$ cat config.mk
export PLATFORM = ihp-sg13g2
export DESIGN_NAME = mux_rr_scheduler_2x1
export DESIGN_NICKNAME = d
export VERILOG_FILES = /design/src/rtl/pcie_lane_pkg.sv /design/src/rtl/lane_fifo.sv /design/src/rtl/mux_rr_scheduler_2x1.sv
export SDC_FILE = /design/constraint.sdc
export NUM_CORES = 1
export LEC_CHECK = 0
export CAP_MARGIN = 20
export CORE_UTILIZATION = 45
export CTS_CLUSTER_DIAMETER = 120
export DETAILED_ROUTE_END_ITERATION = 10
export DONT_BUFFER_PORTS = 1
export GPL_ROUTABILITY_DRIVEN = 1
export GPL_TIMING_DRIVEN = 0
export SETUP_SLACK_MARGIN = 0.1
export SLEW_MARGIN = 20
export SYNTH_ARGS = -nofsm -noshare
export SYNTH_HDL_FRONTEND = slang
export SYNTH_SLANG_ARGS = --single-unit
$ cat constraint.sdc
create_clock -name clk -period 3.2 [get_ports clk]
set_input_delay 0.32 -clock clk [delete_from_list [all_inputs] [get_ports clk]]
set_output_delay 0.32 -clock clk [all_outputs]
set_load 0.1 [all_outputs]
$ cat src/rtl/pcie_lane_pkg.sv
// Shared constants for the PCIe byte-lane front end: lane width and source encodings.
package pcie_lane_pkg;

  localparam int   LANE_DATA_W = 8;
  localparam logic SRC_IN0     = 1'b0;
  localparam logic SRC_IN1     = 1'b1;

endpackage

$ cat src/rtl/lane_fifo.sv
// Small per-source queue: power-of-2 depth, wrapping pointers, occupancy counter.
module lane_fifo #(
  parameter int DATA_W     = 8,
  parameter int FIFO_DEPTH = 4,
  parameter int CNT_W      = $clog2(FIFO_DEPTH) + 1
) (
  input  logic              clk,
  input  logic              reset_L,
  input  logic              push,
  input  logic [DATA_W-1:0] push_data,
  input  logic              pop,
  output logic [DATA_W-1:0] pop_data,
  output logic [CNT_W-1:0]  count,
  output logic              full,
  output logic              empty
);

  localparam int PTR_W = $clog2(FIFO_DEPTH);

  logic [DATA_W-1:0] mem [FIFO_DEPTH];
  logic [PTR_W-1:0]  wr_ptr;
  logic [PTR_W-1:0]  rd_ptr;
  logic              do_push;
  logic              do_pop;

  assign full     = (count == CNT_W'(FIFO_DEPTH));
  assign empty    = (count == '0);
  assign do_push  = push & ~full;
  assign do_pop   = pop & ~empty;
  assign pop_data = mem[rd_ptr];

  // Storage is not reset; the counter alone decides which entries are meaningful.
  always_ff @(posedge clk) begin
    if (do_push) mem[wr_ptr] <= push_data;
  end

  always_ff @(posedge clk or negedge reset_L) begin
    if (!reset_L) begin
      wr_ptr <= '0;
      rd_ptr <= '0;
      count  <= '0;
    end else begin
      if (do_push) wr_ptr <= wr_ptr + PTR_W'(1);
      if (do_pop)  rd_ptr <= rd_ptr + PTR_W'(1);
      case ({do_push, do_pop})
        2'b10:   count <= count + CNT_W'(1);
        2'b01:   count <= count - CNT_W'(1);
        default: count <= count;
      endcase
    end
  end

endmodule

$ cat src/rtl/mux_rr_scheduler_2x1.sv
// Work-conserving round-robin scheduler: two queued sources share one registered 8-bit lane.
module mux_rr_scheduler_2x1
  import pcie_lane_pkg::*;
#(
  parameter int DATA_W     = LANE_DATA_W,
  parameter int FIFO_DEPTH = 4,
  parameter int CNT_W      = $clog2(FIFO_DEPTH) + 1
) (
  input  logic              clk,
  input  logic              reset_L,
  input  logic [DATA_W-1:0] in0_data,
  input  logic              in0_valid,
  output logic              in0_ready,
  input  logic [DATA_W-1:0] in1_data,
  input  logic              in1_valid,
  output logic              in1_ready,
  output logic [DATA_W-1:0] out_data,
  output logic              out_valid,
  output logic              out_src,
  input  logic              out_ready,
  output logic [CNT_W-1:0]  q0_count,
  output logic [CNT_W-1:0]  q1_count
);

  // Handshake: a word moves across any valid/ready pair at the posedge where both are high;
  // the sender keeps data and valid stable until then, and ready never depends on valid.

  logic              full0, empty0, full1, empty1;
  logic              push0, push1, pop0, pop1;
  logic [DATA_W-1:0] pop_data0, pop_data1;
  logic              last_grant;
  logic              grant;
  logic              stage_free;
  logic              do_pop;

  assign in0_ready = reset_L & ~full0;
  assign in1_ready = reset_L & ~full1;
  assign push0     = in0_valid & in0_ready;
  assign push1     = in1_valid & in1_ready;

  lane_fifo #(.DATA_W(DATA_W), .FIFO_DEPTH(FIFO_DEPTH), .CNT_W(CNT_W)) u_q0 (
    .clk       (clk),
    .reset_L   (reset_L),
    .push      (push0),
    .push_data (in0_data),
    .pop       (pop0),
    .pop_data  (pop_data0),
    .count     (q0_count),
    .full      (full0),
    .empty     (empty0)
  );

  lane_fifo #(.DATA_W(DATA_W), .FIFO_DEPTH(FIFO_DEPTH), .CNT_W(CNT_W)) u_q1 (
    .clk       (clk),
    .reset_L   (reset_L),
    .push      (push1),
    .push_data (in1_data),
    .pop       (pop1),
    .pop_data  (pop_data1),
    .count     (q1_count),
    .full      (full1),
    .empty     (empty1)
  );

  // Only non-empty queues compete; on contention the port not served last wins.
  always_comb begin
    grant = last_grant;
    if (!empty0 && !empty1) grant = ~last_grant;
    else if (!empty0)       grant = SRC_IN0;
    else if (!empty1)       grant = SRC_IN1;
  end

  assign stage_free = ~out_valid | out_ready;
  assign do_pop     = stage_free & (~empty0 | ~empty1);
  assign pop0       = do_pop & (grant == SRC_IN0);
  assign pop1       = do_pop & (grant == SRC_IN1);

  always_ff @(posedge clk or negedge reset_L) begin
    if (!reset_L) begin
      out_data   <= '0;
      out_valid  <= 1'b0;
      out_src    <= SRC_IN0;
      last_grant <= SRC_IN1;
    end else if (do_pop) begin
      out_data   <= (grant == SRC_IN1) ? pop_data1 : pop_data0;
      out_src    <= grant;
      out_valid  <= 1'b1;
      last_grant <= grant;
    end else if (stage_free) begin
      out_valid  <= 1'b0;
    end
  end

endmodule

==> Word-level counts from Yosys, hierarchy flattened <==
Memory sizes are Yosys's and may differ from the RTL's.
Index checks and enable logic that the tools add are counted.
{ "totals": {"register_bits": 25, "ramBits": 64, "out_inout_bits": 18, "word_cells": 66, "n_memories": 2} }
{ "classes": {"addsub": 8, "n_eq_ne": 6, "n_mux": 12, "bitwise_logic": 20, "reduce_logical": 8} }
{ "mem_list": {"columns": ["name", "words", "word_bits", "rd", "rd_ports_with_merged_regs", "wr", "line", "rtl"], "rows": [
  ["u_q0.mem", 4, 8, 1, 0, 1, "lane_fifo.sv:20", "logic [DATA_W-1:0] mem [FIFO_DEPTH];"],
  ["u_q1.mem", 4, 8, 1, 0, 1, "lane_fifo.sv:20", null]
]} }
{ "ops": {"columns": ["cell", "count"], "rows": [
  ["$pmux W3 S2", 2],
  ["$and A1 B1 Y1", 11],
  ["$mux W1", 9],
  ["$add A2 B1 Y2 const B", 4],
  ["$mux W8", 1],
  ["$not A1 Y1", 7],
  ["$add A3 B1 Y3 const B", 2],
  ["$eq A3 B3 Y1 const B", 2],
  ["$logic_not A3 Y1", 2],
  ["$reduce_bool A2 Y1", 3],
  ["$sub A3 B1 Y3 const B", 2],
  ["$eq A2 B1 Y1 const B", 2],
  ["$eq A2 B2 Y1 const B", 2],
  ["$logic_not A1 Y1", 2],
  ["$or A1 B1 Y1", 2],
  ["$logic_and A1 B1 Y1", 1]
]} }

==> Depth between registers and ports, before layout <==
Gate-level depths: netlist (run 1).
{ "logic_depth": {"ltp_word": 9, "ltp_mapped": 6} }

==> Hierarchy <==
Synthesis (run 1) repeated with hierarchy kept, for this count alone.
{ "hier_totals": {"cells_unflattened": 292, "area_unflattened_um2": 7589.6} }
{ "modules_own_cells": {"columns": ["module", "instances", "cells_each", "area_each_um2", "seq_area_each_um2"], "rows": [
  ["lane_fifo", 2, 124, 3293.1, 1910.6],
  ["mux_rr_scheduler_2x1", 1, 44, 1003.4, 538.9]
]} }

==> Worst setup path after synthesis (run 1) <==
No wires, ideal clock.
{ "synth_timing": {"path_kind": "flip-flop to output port", "from": "register u_q1.count[0]", "to": "output port in1_ready", "arrival_ns": 1.367, "setup_slack_ns": 1.513, "path_stages_with_launch": 3, "path_buffers": 0, "cell_sequence": "dfrbpq_1 -> nor2_1 -> a21oi_1"} }
{ "synth_via": {"elab_chain_len": 3} }
{ "synth_lines": {"columns": ["item", "line", "rtl"], "rows": [
  ["start, declared", "lane_fifo.sv:13", "output logic [CNT_W-1:0] count,"],
  ["start signal, assigned", "lane_fifo.sv:46", "2'b10: count <= count + CNT_W'(1);"],
  ["start signal, assigned", "lane_fifo.sv:47", "2'b01: count <= count - CNT_W'(1);"],
  ["start signal, assigned", "lane_fifo.sv:48", "default: count <= count;"],
  ["$eq A3 B3 Y1", "lane_fifo.sv:26", "assign full = (count == CNT_W'(FIFO_DEPTH));"],
  ["$not A1 Y1", "mux_rr_scheduler_2x1.sv:37", "assign in1_ready = reset_L & ~full1;"],
  ["$and A1 B1 Y1", "mux_rr_scheduler_2x1.sv:37", null],
  ["end, declared", "mux_rr_scheduler_2x1.sv:16", "output logic in1_ready,"]
]} }
Every way passes these cells.

==> Worst setup path in the final report (run 1) <==
Same ends and word-level chain as after synthesis.

==> impl_metrics.ini, run 1 <==
[die]
core_mm2 = 0.0157
ios = 39
start_util_pct = 45.8
die_height_um = 161
die_area_mm2 = 0.0260
die_x_um = 161
placementRows = 33
taps = 0

[worst_hold_path]
holdCritPathClass = input pin to asynchronous set/reset pin

[power]
power_density_mw_per_mm2 = 545
cell_internal_pwr_mw = 3.26
power_frac_seq_pct = 62.8
vdd_drop_max_uv = 8170
power_mw = 4.43
p_leak_nw = 520
swShare_pct = 26.5
power_frac_clock_pct = 14.9
p_sw_mw = 1.18
p_comb_share_pct = 22.3

[final_layout]
final_nets = 386
diodes = 0
final_common_cell = dfrbpq_1
instances_no_fill = 370
fillCellCount = 840
final_cell_mix = 89 x dfrbpq_1, 64 x mux2_1, 64 x tiehi, 23 x nand2_1
synthToLayoutAreaGrowth_pct = 13.2
drive_gt1_share_pct = 9.19
post-route-util_pct = 51.8
final_area_mm2 = 0.00813

[critical_path]
end_kind = output port
critical_path_class = flop to output port
crit_fanout = 8
worst_path_max_delay_cell = a21oi_1
start_kind = flop
cp_slowest_stage_delay_ns = 0.71
crit_chain = nor2_1 > a21oi_1
worstPathArrival_ns = 1.80
critPathRequiredTime_ns = 2.88

[clock_network]
cts_num_sinks = 89
cts_tree = built
cts_setup_buffers = 0
htree_levels = 4
cts_root_buf = buf_4
clk_pin_slew_worst_paths_ns = 0.03
clk_latency_ns = 0.33
ctsHoldBuffers = 0
cts_buffers = 17
post_cts_resize_count = 0
cts_buffer_depth = 2

[synthesis]
yosysUniqueCellTypes = 28
yosysWarnings = 1
syn_inst = 275
synth_seq_area_share_pct = 60.7
synth_seq_cells = 89
syn_area_mm2 = 0.00719
syn-mean-instance-area_um2 = 26.1

[detailed_routing]
wl_metal2_um = 5360
dr.pass1.iters = 4
wl_per_cell_um = 28.1
routed.top_layer = Metal4
drtAntennaViolNets = 0
via_count = 2198
vias_per_cell = 5.94
wl_metal4_um = 69
drc = 0
route.metal3.wl_um = 4960
postRouteWirelength_um = 10400
drtIter0Drc = 100

[global_route]
grt_antenna_before_repair = 0
grt_pass1_wl_um = 16400
grt_pass1_vias = 2421
gr-total-overflow = 0
grt_usage_pct = 5.71
grt_max_degree = 29

[sta]
finClkSkew_ns = 0.00795
final-hold-violation-count = 0
whs_ns = 0.0853
fmax_mhz = 471
drv_fanout = 1
min_period_over_period_pct = 66.3
setup_tns_ns = 0
rsz0062_at_grt = false
slew_headroom_pct = 65.1
finalMaxSlewViolations = 0
layout_setup_ws_ns = 1.08
setup_viol = 0
tightest_slew_ns = 0.876
post-route-min-period_ns = 2.12

[placement]
io_buffers = 0
dp.cells = 346
finalWeightedCongestion = 0.460
placed_area_mm2 = 0.00770
place_ws_ns = 1.41
hpwlAfterDp_um = 7540

[run_status]
status = complete, but fails checks
violations = fanout limit

[job]
drv_cap = 0
==> flip-flops by register name, summed over array words and instances (netlist names) <==
name	cells
u_q0.mem	32
u_q1.mem	32
out_data	8
u_q0.count	3
u_q1.count	3
u_q0.rd_ptr	2
u_q0.wr_ptr	2
u_q1.rd_ptr	2
u_q1.wr_ptr	2
last_grant	1
out_src	1
out_valid	1
==> cells by family (layout without fill, tap and decap cells) <==
kind of cell,Yosys count,in the layout,share of synthesized area [%]
DFF,89,89,60.7
muxes,80,80,24.6
and+or+nand+nor,47,47,5.58
AOI/OAI and AO/OA,22,22,3.45
buffers and inverters,20,52,2.30
xor gates and xnor gates,16,16,3.23
other,1,64,0.101
==> worst max-delay path: cells and delay by family, from the launching register on <==
family,cells,cell delay (ns)
AO/OA/AOI/OAI,1,0.71
flip-flops,1,0.53
AND/OR/NAND/NOR,1,0.23
==> final timing paths <==
kind	depth (start not counted)	slack (ns)	endpoint	startpoint
max	2	1.08	in1_ready	u_q1.count[0]
min in group clk	1	0.11	u_q1.mem[2][4]	in1_data[4]
min reg2reg	1	0.32	u_q0.mem[2][2]	u_q0.mem[2][2]
min	0	0.09	u_q1.count[2]	reset_L
max reg2reg	6	1.48	u_q0.mem[0][4]	u_q0.count[0]
max in group asynchronous	0	3.08	out_data[4]	reset_L
==> synth_stat cells <==
| cell type | number | share of area [%] |
|---|---|---|
| nand2_2 | 1 | 0.15 |
| nand3_1 | 4 | 0.51 |
| buf_2 | 8 | 1.0 |
| o21ai_1 | 1 | 0.13 |
| mux4_1 | 16 | 8.5 |
| xor2_1 | 2 | 0.40 |
| a21o_2 | 1 | 0.20 |
| nor3_1 | 2 | 0.25 |
| nor2_2 | 2 | 0.30 |
| and2_1 | 3 | 0.38 |
| nor3_2 | 1 | 0.23 |
| nor2_1 | 4 | 0.40 |
| inv_1 | 5 | 0.38 |
| or2_1 | 2 | 0.25 |
| a21oi_2 | 2 | 0.40 |
| nand2_1 | 23 | 2.3 |
| a221oi_1 | 2 | 0.40 |
| nor2b_1 | 2 | 0.25 |
| a22oi_1 | 12 | 1.8 |
| or3_1 | 2 | 0.35 |
| a21oi_1 | 4 | 0.51 |
| xnor2_1 | 14 | 2.8 |
| tiehi | 1 | 0.10 |
| mux2_1 | 64 | 16 |
| nand3b_1 | 1 | 0.18 |
| buf_4 | 2 | 0.40 |
| dfrbpq_1 | 89 | 61 |
| buf_1 | 5 | 0.51 |
==> area by class of cell <==
class / count / area (um2) / area share, %
clock inverters: 7 / 38.1 / 0.469
inverters: 5 / 27.2 / 0.335
clock buffers: 17 / 392 / 4.82
repair buffers: 8 / 58.1 / 0.714
flip-flops and latches: 89 / 4360 / 53.6
plain buffers: 15 / 138 / 1.70
tie cells: 64 / 464 / 5.71
multi-input cells: 165 / 2650 / 32.6
==> routing by layer <==
layer   GRT usage (%)  vias up
Metal5              0        -
Metal4              0        0
Metal3           9.64       12
Metal2           13.6      989
Metal1              -     1197
==> power by group through the flow <==
| stage | Clock (mW) | Sequential (mW) | Combinational [mW] |
|---|---|---|---|
| global placement | 0 | 2.80 | 0.962 |
| floorplan | 0 | 2.72 | 0.832 |
| detailed placement | 0 | 2.81 | 0.990 |
| CTS | 0.675 | 2.80 | 0.997 |
| global route | 0.715 | 2.84 | 1.08 |
| finish | 0.660 | 2.79 | 0.987 |
Power figures use the tool's default switching activity.
==> inputs of run 2 (changes only) <==
- ABC_AREA: not set -> 1
- clock period: 3.2 -> 2 ns (I/O delays scaled with it)
==> run 2 against run 1 <==
  * Clock skew fell by 0.0037 ns
  * Global-route usage rose by 1.3 points
  * First-iteration DRC count rose by 88%
  * Largest power group unchanged
  * The run still ends with fanout limit unresolved
  * Flip-flop and latch count did not move
  * Worst setup slack got worse by 0.77 ns
  * Final area rose by 7.5%
  * Die area rose by 4.9%
==> impl_metrics.ini, run 2 <==
[sta]
fmax_mhz = 590
final-hold-violation-count = 0
post-route-min-period_ns = 1.69
tightest_slew_ns = 0.507
slew_headroom_pct = 79.8
setup_tns_ns = 0
layout_setup_ws_ns = 0.305
min_period_over_period_pct = 84.7
finalMaxSlewViolations = 0
finClkSkew_ns = 0.00427
rsz0062_at_grt = false
setup_viol = 0
drv_fanout = 1

[synthesis]
synth_seq_area_share_pct = 57.1
yosys-top-cells-count = 122 x nand2_1, 91 x o21ai_1, 89 x dfrbpq_1
yosysMostFrequentCell = nand2_1
syn_inst = 469
yosys.area.top_type = dfrbpq_1
synth_seq_cells = 89
syn_area_mm2 = 0.00764
ys.flop_type = dfrbpq_1
yosysUniqueCellTypes = 27
syn-mean-instance-area_um2 = 16.3
yosysWarnings = 1
yosys-top-cells-area = dfrbpq_1 57%, nand2_1 12%, o21ai_1 11%, a21oi_1 3.2%, inv_1 2.7%
synth_top_area_share_pct = 57.1

[placement]
finalWeightedCongestion = 0.464
hpwlAfterDp_um = 10000
dp.cells = 551
io_buffers = 0
place_ws_ns = 0.123

[die]
die_height_um = 165
start_util_pct = 45.9
ios = 39
core_mm2 = 0.0167
taps = 0
die_area_mm2 = 0.0273
placementRows = 34
die_x_um = 165

[worst_hold_path]
holdCritPathClass = input pin to flop
holdPathStages = 2

[final_layout]
final_cell_mix = 122 x nand2_1, 91 x o21ai_1, 85 x dfrbpq_1, 64 x tiehi, 45 x inv_1
reg.largest.list = u_q0.mem (32), u_q1.mem (32), out_data (8)
final_nets = 596
diodes = 0
synthToLayoutAreaGrowth_pct = 14.4
instances_no_fill = 580
drive_gt1_share_pct = 9.14
post-route-util_pct = 52.5
final_common_cell = nand2_1

[global_route]
grt_pass1_vias = 3423
grt_max_degree = 26
grt_pass1_wl_um = 21300
grt_antenna_before_repair = 0
gr-total-overflow = 0
grt_usage_pct = 7.03

[detailed_routing]
dr.pass1.iters = 4
drtIter0Drc = 188
postRouteWirelength_um = 13300
via_count = 3223
wl_per_cell_um = 23.0
drc = 0
drtAntennaViolNets = 0
vias_per_cell = 5.56

[clock_network]
cts_setup_buffers = 0
clk_pin_slew_worst_paths_ns = 0.03
cts_buffer_depth = 2
clk_latency_ns = 0.34
cts_buffers = 17
cts_tree = built
cts_num_sinks = 89
cts_root_buf = buf_4
htree_levels = 4

[critical_path]
worstPathArrival_ns = 1.90
end_kind = flop
critPathRequiredTime_ns = 2.21
crit_fanout = 8
r2r_cells = 10
critical_path_class = flop to flop
start_kind = flop

[power]
power_density_mw_per_mm2 = 804
p_comb_share_pct = 22.6
vdd_drop_max_uv = 9190
power_frac_seq_pct = 62.4
power_frac_clock_pct = 15.1
swShare_pct = 32.0
p_sw_mw = 2.25
cell_internal_pwr_mw = 4.78
p_leak_nw = 532

[run_status]
status = complete, but fails checks
violations = fanout limit

[job]
drv_cap = 0
-- run 2: cells by family (layout without fill, tap and decap cells) --
logic type / Yosys count / count (layout) / share of synthesized area, %
simple gates: 178 / 178 / 18.3
xor+xnor: 11 / 11 / 2.09
flops: 89 / 89 / 57.1
buf+inv: 62 / 110 / 6.89
mux: 1 / 1 / 0.237
compound gates: 127 / 127 / 15.3
other cells: 1 / 64 / 0.0950
-- run 2: timing repair --
| item | CTS | global route |
|---|---|---|
| hold endpoints to repair | 25 | 1 |
| setup endpoints to repair | 2 | 50 |
| gates resized for setup | 2 | 4 |
| hold buffers | 1 | 1 |
-- run 2: path summary, 6_finish.rpt --
path	start	end	slack, ns
setup / recovery	u_q1.count[2]	u_q0.count[0]	0.31
hold / removal	in1_data[5]	u_q1.mem[0][5]	0.03
setup reg to reg	u_q1.count[2]	u_q0.count[0]	0.31
hold reg to reg	u_q1.mem[2][6]	u_q1.mem[2][6]	0.29
max in group asynchronous	reset_L	out_data[7]	1.28
min in group asynchronous	reset_L	u_q1.wr_ptr[0]	0.42
-- run 2: worst max-delay path, stage by stage, from the launching register on --
cell      delay (ns)
dfrbpq_1        0.51
inv_1           0.19
nand2_2         0.07
nor2_1          0.06
nor2_2          0.11
nand2_2         0.16
inv_4           0.05
buf_1           0.16
nand2_1         0.10
nand2_1         0.06
xor2_1          0.10
-- run 2: area by class of cell --
cell class	count	area, um2
Inverter	40	229
Timing Repair Buffer	24	192
Buffer	22	298
Tie cell	64	464
Fill cell	964	7920
Multi-Input combinational cell	317	2760
Clock inverter	7	38.1
Clock buffer	17	392
Sequential cell	89	4370
-- run 2: power by group through the flow --
stage | clock network (mW) | registers, mW | logic [mW]
6_report | 1.06 | 4.38 | 1.59
5_1_grt | 1.14 | 4.45 | 1.82
4_1_cts | 1.08 | 4.39 | 1.59
3_5_place_dp | 0 | 4.41 | 1.58
3_3_place_gp | 0 | 4.39 | 1.48
2_1_floorplan | 0 | 4.28 | 1.19
-- run 2: per-stage QoR --
| stage | hold WS [ns] | area (um2) | power (mW) |
|---|---|---|---|
| 3_5_place_dp | 0.282 | 8240 | 5.98 |
| 2_1_floorplan | 0.267 | 8100 | 5.47 |
| 6_report | 0.0282 | 8740 | 7.03 |
| 4_1_cts | 0.00498 | 8690 | 7.06 |
| 5_1_grt | 0.0125 | 8740 | 7.42 |
| 3_3_place_gp | 0.277 | 8100 | 5.87 |
-- run 2: per-layer routing --
metal   track usage (%)  wire, um
Metal5                0        17
Metal4            0.388       398
Metal3             11.6      6160
Metal2             16.7      6740
==> inputs of run 3 (changes only) <==
- ABC_AREA: 1 -> 0
- clock period: 2 -> 1.8 ns (I/O delays scaled with it)
==> run 3 against run 2 <==
  * The run still ends with fanout limit unresolved
  * Count of clock-buffer cells in the layout stayed put
  * First-iteration DRC count is 39% lower
  * Hold slack better by 0.030 ns
  * Via count is 29% lower
  * Flip-flop and latch count stayed put
==> impl_metrics.ini, run 3 (synthesis results as in run 1) <==
[worst_hold_path]
holdPathStages = 3
holdCritPathClass = input pin to flop
hp-start = out_ready
hold_end = out_valid

[critical_path]
timing.rr.start = u_q1.count[2]
critPathRequiredTime_ns = 2.01
worstPathArrival_ns = 1.79
critical_path_class = flop to flop
r2r_cells = 7
worstReg2RegEnd = out_data[1]
end_kind = flop
reg2reg_slack_ns = 0.22
start_kind = flop
crit_fanout = 8

[final_layout]
final_cell_mix = 85 x dfrbpq_1, 64 x mux2_1, 64 x tiehi, 23 x nand2_1
final_common_cell = dfrbpq_1
diodes = 0
reg.largest.list = u_q0.mem (32), u_q1.mem (32), out_data (8)
final_nets = 407
synthToLayoutAreaGrowth_pct = 17.7
drive_gt1_share_pct = 10.2

[clock_network]
cts_root_buf = buf_4
cts_tree = built
cts_num_sinks = 89
clk_pin_slew_worst_paths_ns = 0.03
htree_levels = 4
cts_setup_buffers = 0
cts_buffer_depth = 2
clk_latency_ns = 0.33
cts_buffers = 17

[placement]
hpwlAfterDp_um = 7540
io_buffers = 0
place_ws_ns = 0.0645
finalWeightedCongestion = 0.460

[detailed_routing]
via_count = 2284
route.metal3.wl_um = 5080
drtIter0Drc = 114
drtAntennaViolNets = 0
vias_per_cell = 5.84
wl_metal2_um = 5500
wl_metal4_um = 90
postRouteWirelength_um = 10700
dr.pass1.iters = 4
drc = 0
wl_per_cell_um = 27.3

[run_status]
violations = fanout limit
status = complete, but fails checks

[sta]
post-route-min-period_ns = 1.58
setup_viol = 0
rsz0062_at_grt = false
finClkSkew_ns = 0.00776
min_period_over_period_pct = 87.7
whs_ns = 0.0581
final-hold-violation-count = 0
drv_fanout = 1
tightest_slew_ns = 0.557
fmax_mhz = 633
setup_tns_ns = 0
slew_headroom_pct = 77.8
finalMaxSlewViolations = 0
layout_setup_ws_ns = 0.221

[global_route]
grt_max_degree = 26
grt_usage_pct = 5.82
grt_antenna_before_repair = 0
grt_pass1_wl_um = 16800
grt_pass1_vias = 2490
gr-total-overflow = 0

[power]
p_sw_mw = 2.11
vdd_drop_max_uv = 15200
p_comb_share_pct = 22.6
power_frac_clock_pct = 14.8
cell_internal_pwr_mw = 5.82
p_leak_nw = 506
power_frac_seq_pct = 62.6
swShare_pct = 26.6
power_density_mw_per_mm2 = 938

[die]
ios = 39
die_height_um = 161
placementRows = 33
start_util_pct = 45.8
die_x_um = 161
core_mm2 = 0.0157
die_area_mm2 = 0.0260
taps = 0

[job]
drv_cap = 0
==> run 3: worst max-delay path by stage <==
stage | slack [ns] | start | cells after the start | end
5_1_grt | 0.12 | u_q1.count[2] | 7 | out_data[4]
3_5_place_dp | 0.06 | u_q1.count[0] | 4 | u_q1.mem[0][4]
4_1_cts | 0.22 | u_q1.count[2] | 7 | out_data[1]
2_1_floorplan | 0.25 | u_q1.count[0] | 2 | in1_ready
6_report | 0.22 | u_q1.count[2] | 7 | out_data[1]
3_3_place_gp | 0.08 | u_q1.count[0] | 4 | u_q1.mem[0][4]
==> run 3: power groups by stage <==
stage | clock (mW) | combinational [mW] | sequential (mW)
after global placement | 0 | 1.71 | 4.97
after global routing | 1.27 | 1.97 | 5.06
after detailed placement | 0 | 1.76 | 5.00
final | 1.17 | 1.80 | 4.96
after CTS | 1.20 | 1.81 | 4.98
after floorplan | 0 | 1.48 | 4.84
==> run 3: layer usage <==
metal,vias to the layer above,share of wire (%),GRT usage [%]
Metal5,-,0,0
Metal4,0,0.84,0
Metal3,14,48,9.71
Metal2,1030,52,14.0
Metal1,1240,-,-
==> run 3: worst max-delay path: stages (launching register included) <==
cell and delay [ns]:
dfrbpq_1 0.47, or3_1 0.25, a221oi_1 0.14, buf_2 0.14
buf_2 0.10, buf_1 0.19, a22oi_1 0.12, nand2_1 0.05
==> run 3: stage by stage <==
| step | cell area [um2] | total power [mW] | instances | utilization, % |
|---|---|---|---|---|
| global placement | 7640 | 6.69 | 338 | 48.7 |
| finish | 8460 | 7.93 | 391 | 53.9 |
| CTS | 8430 | 8.00 | 387 | 53.7 |
| detailed placement | 7700 | 6.76 | 346 | 49.1 |
| floorplan | 7640 | 6.32 | 338 | - |
| global route | 8460 | 8.29 | 391 | 53.9 |
==> run 3: cell type report <==
type / instances / area [um2]
fillers: 822 / 7230
flip-flops and latches: 89 / 4370
multi-input cells: 165 / 2660
tie cells: 64 / 464
clock buffers: 17 / 392
repair buffers: 29 / 365
plain buffers: 15 / 138
clock inverters: 7 / 38.1
inverters: 5 / 27.2
==> run 3: timing repair <==
| action | CTS | global route |
|---|---|---|
| endpoints found under the setup margin | 18 | 0 |
| gates resized for setup | 6 | 0 |
| hold buffers | 17 | 0 |
| hold endpoints to repair | 89 | 0 |
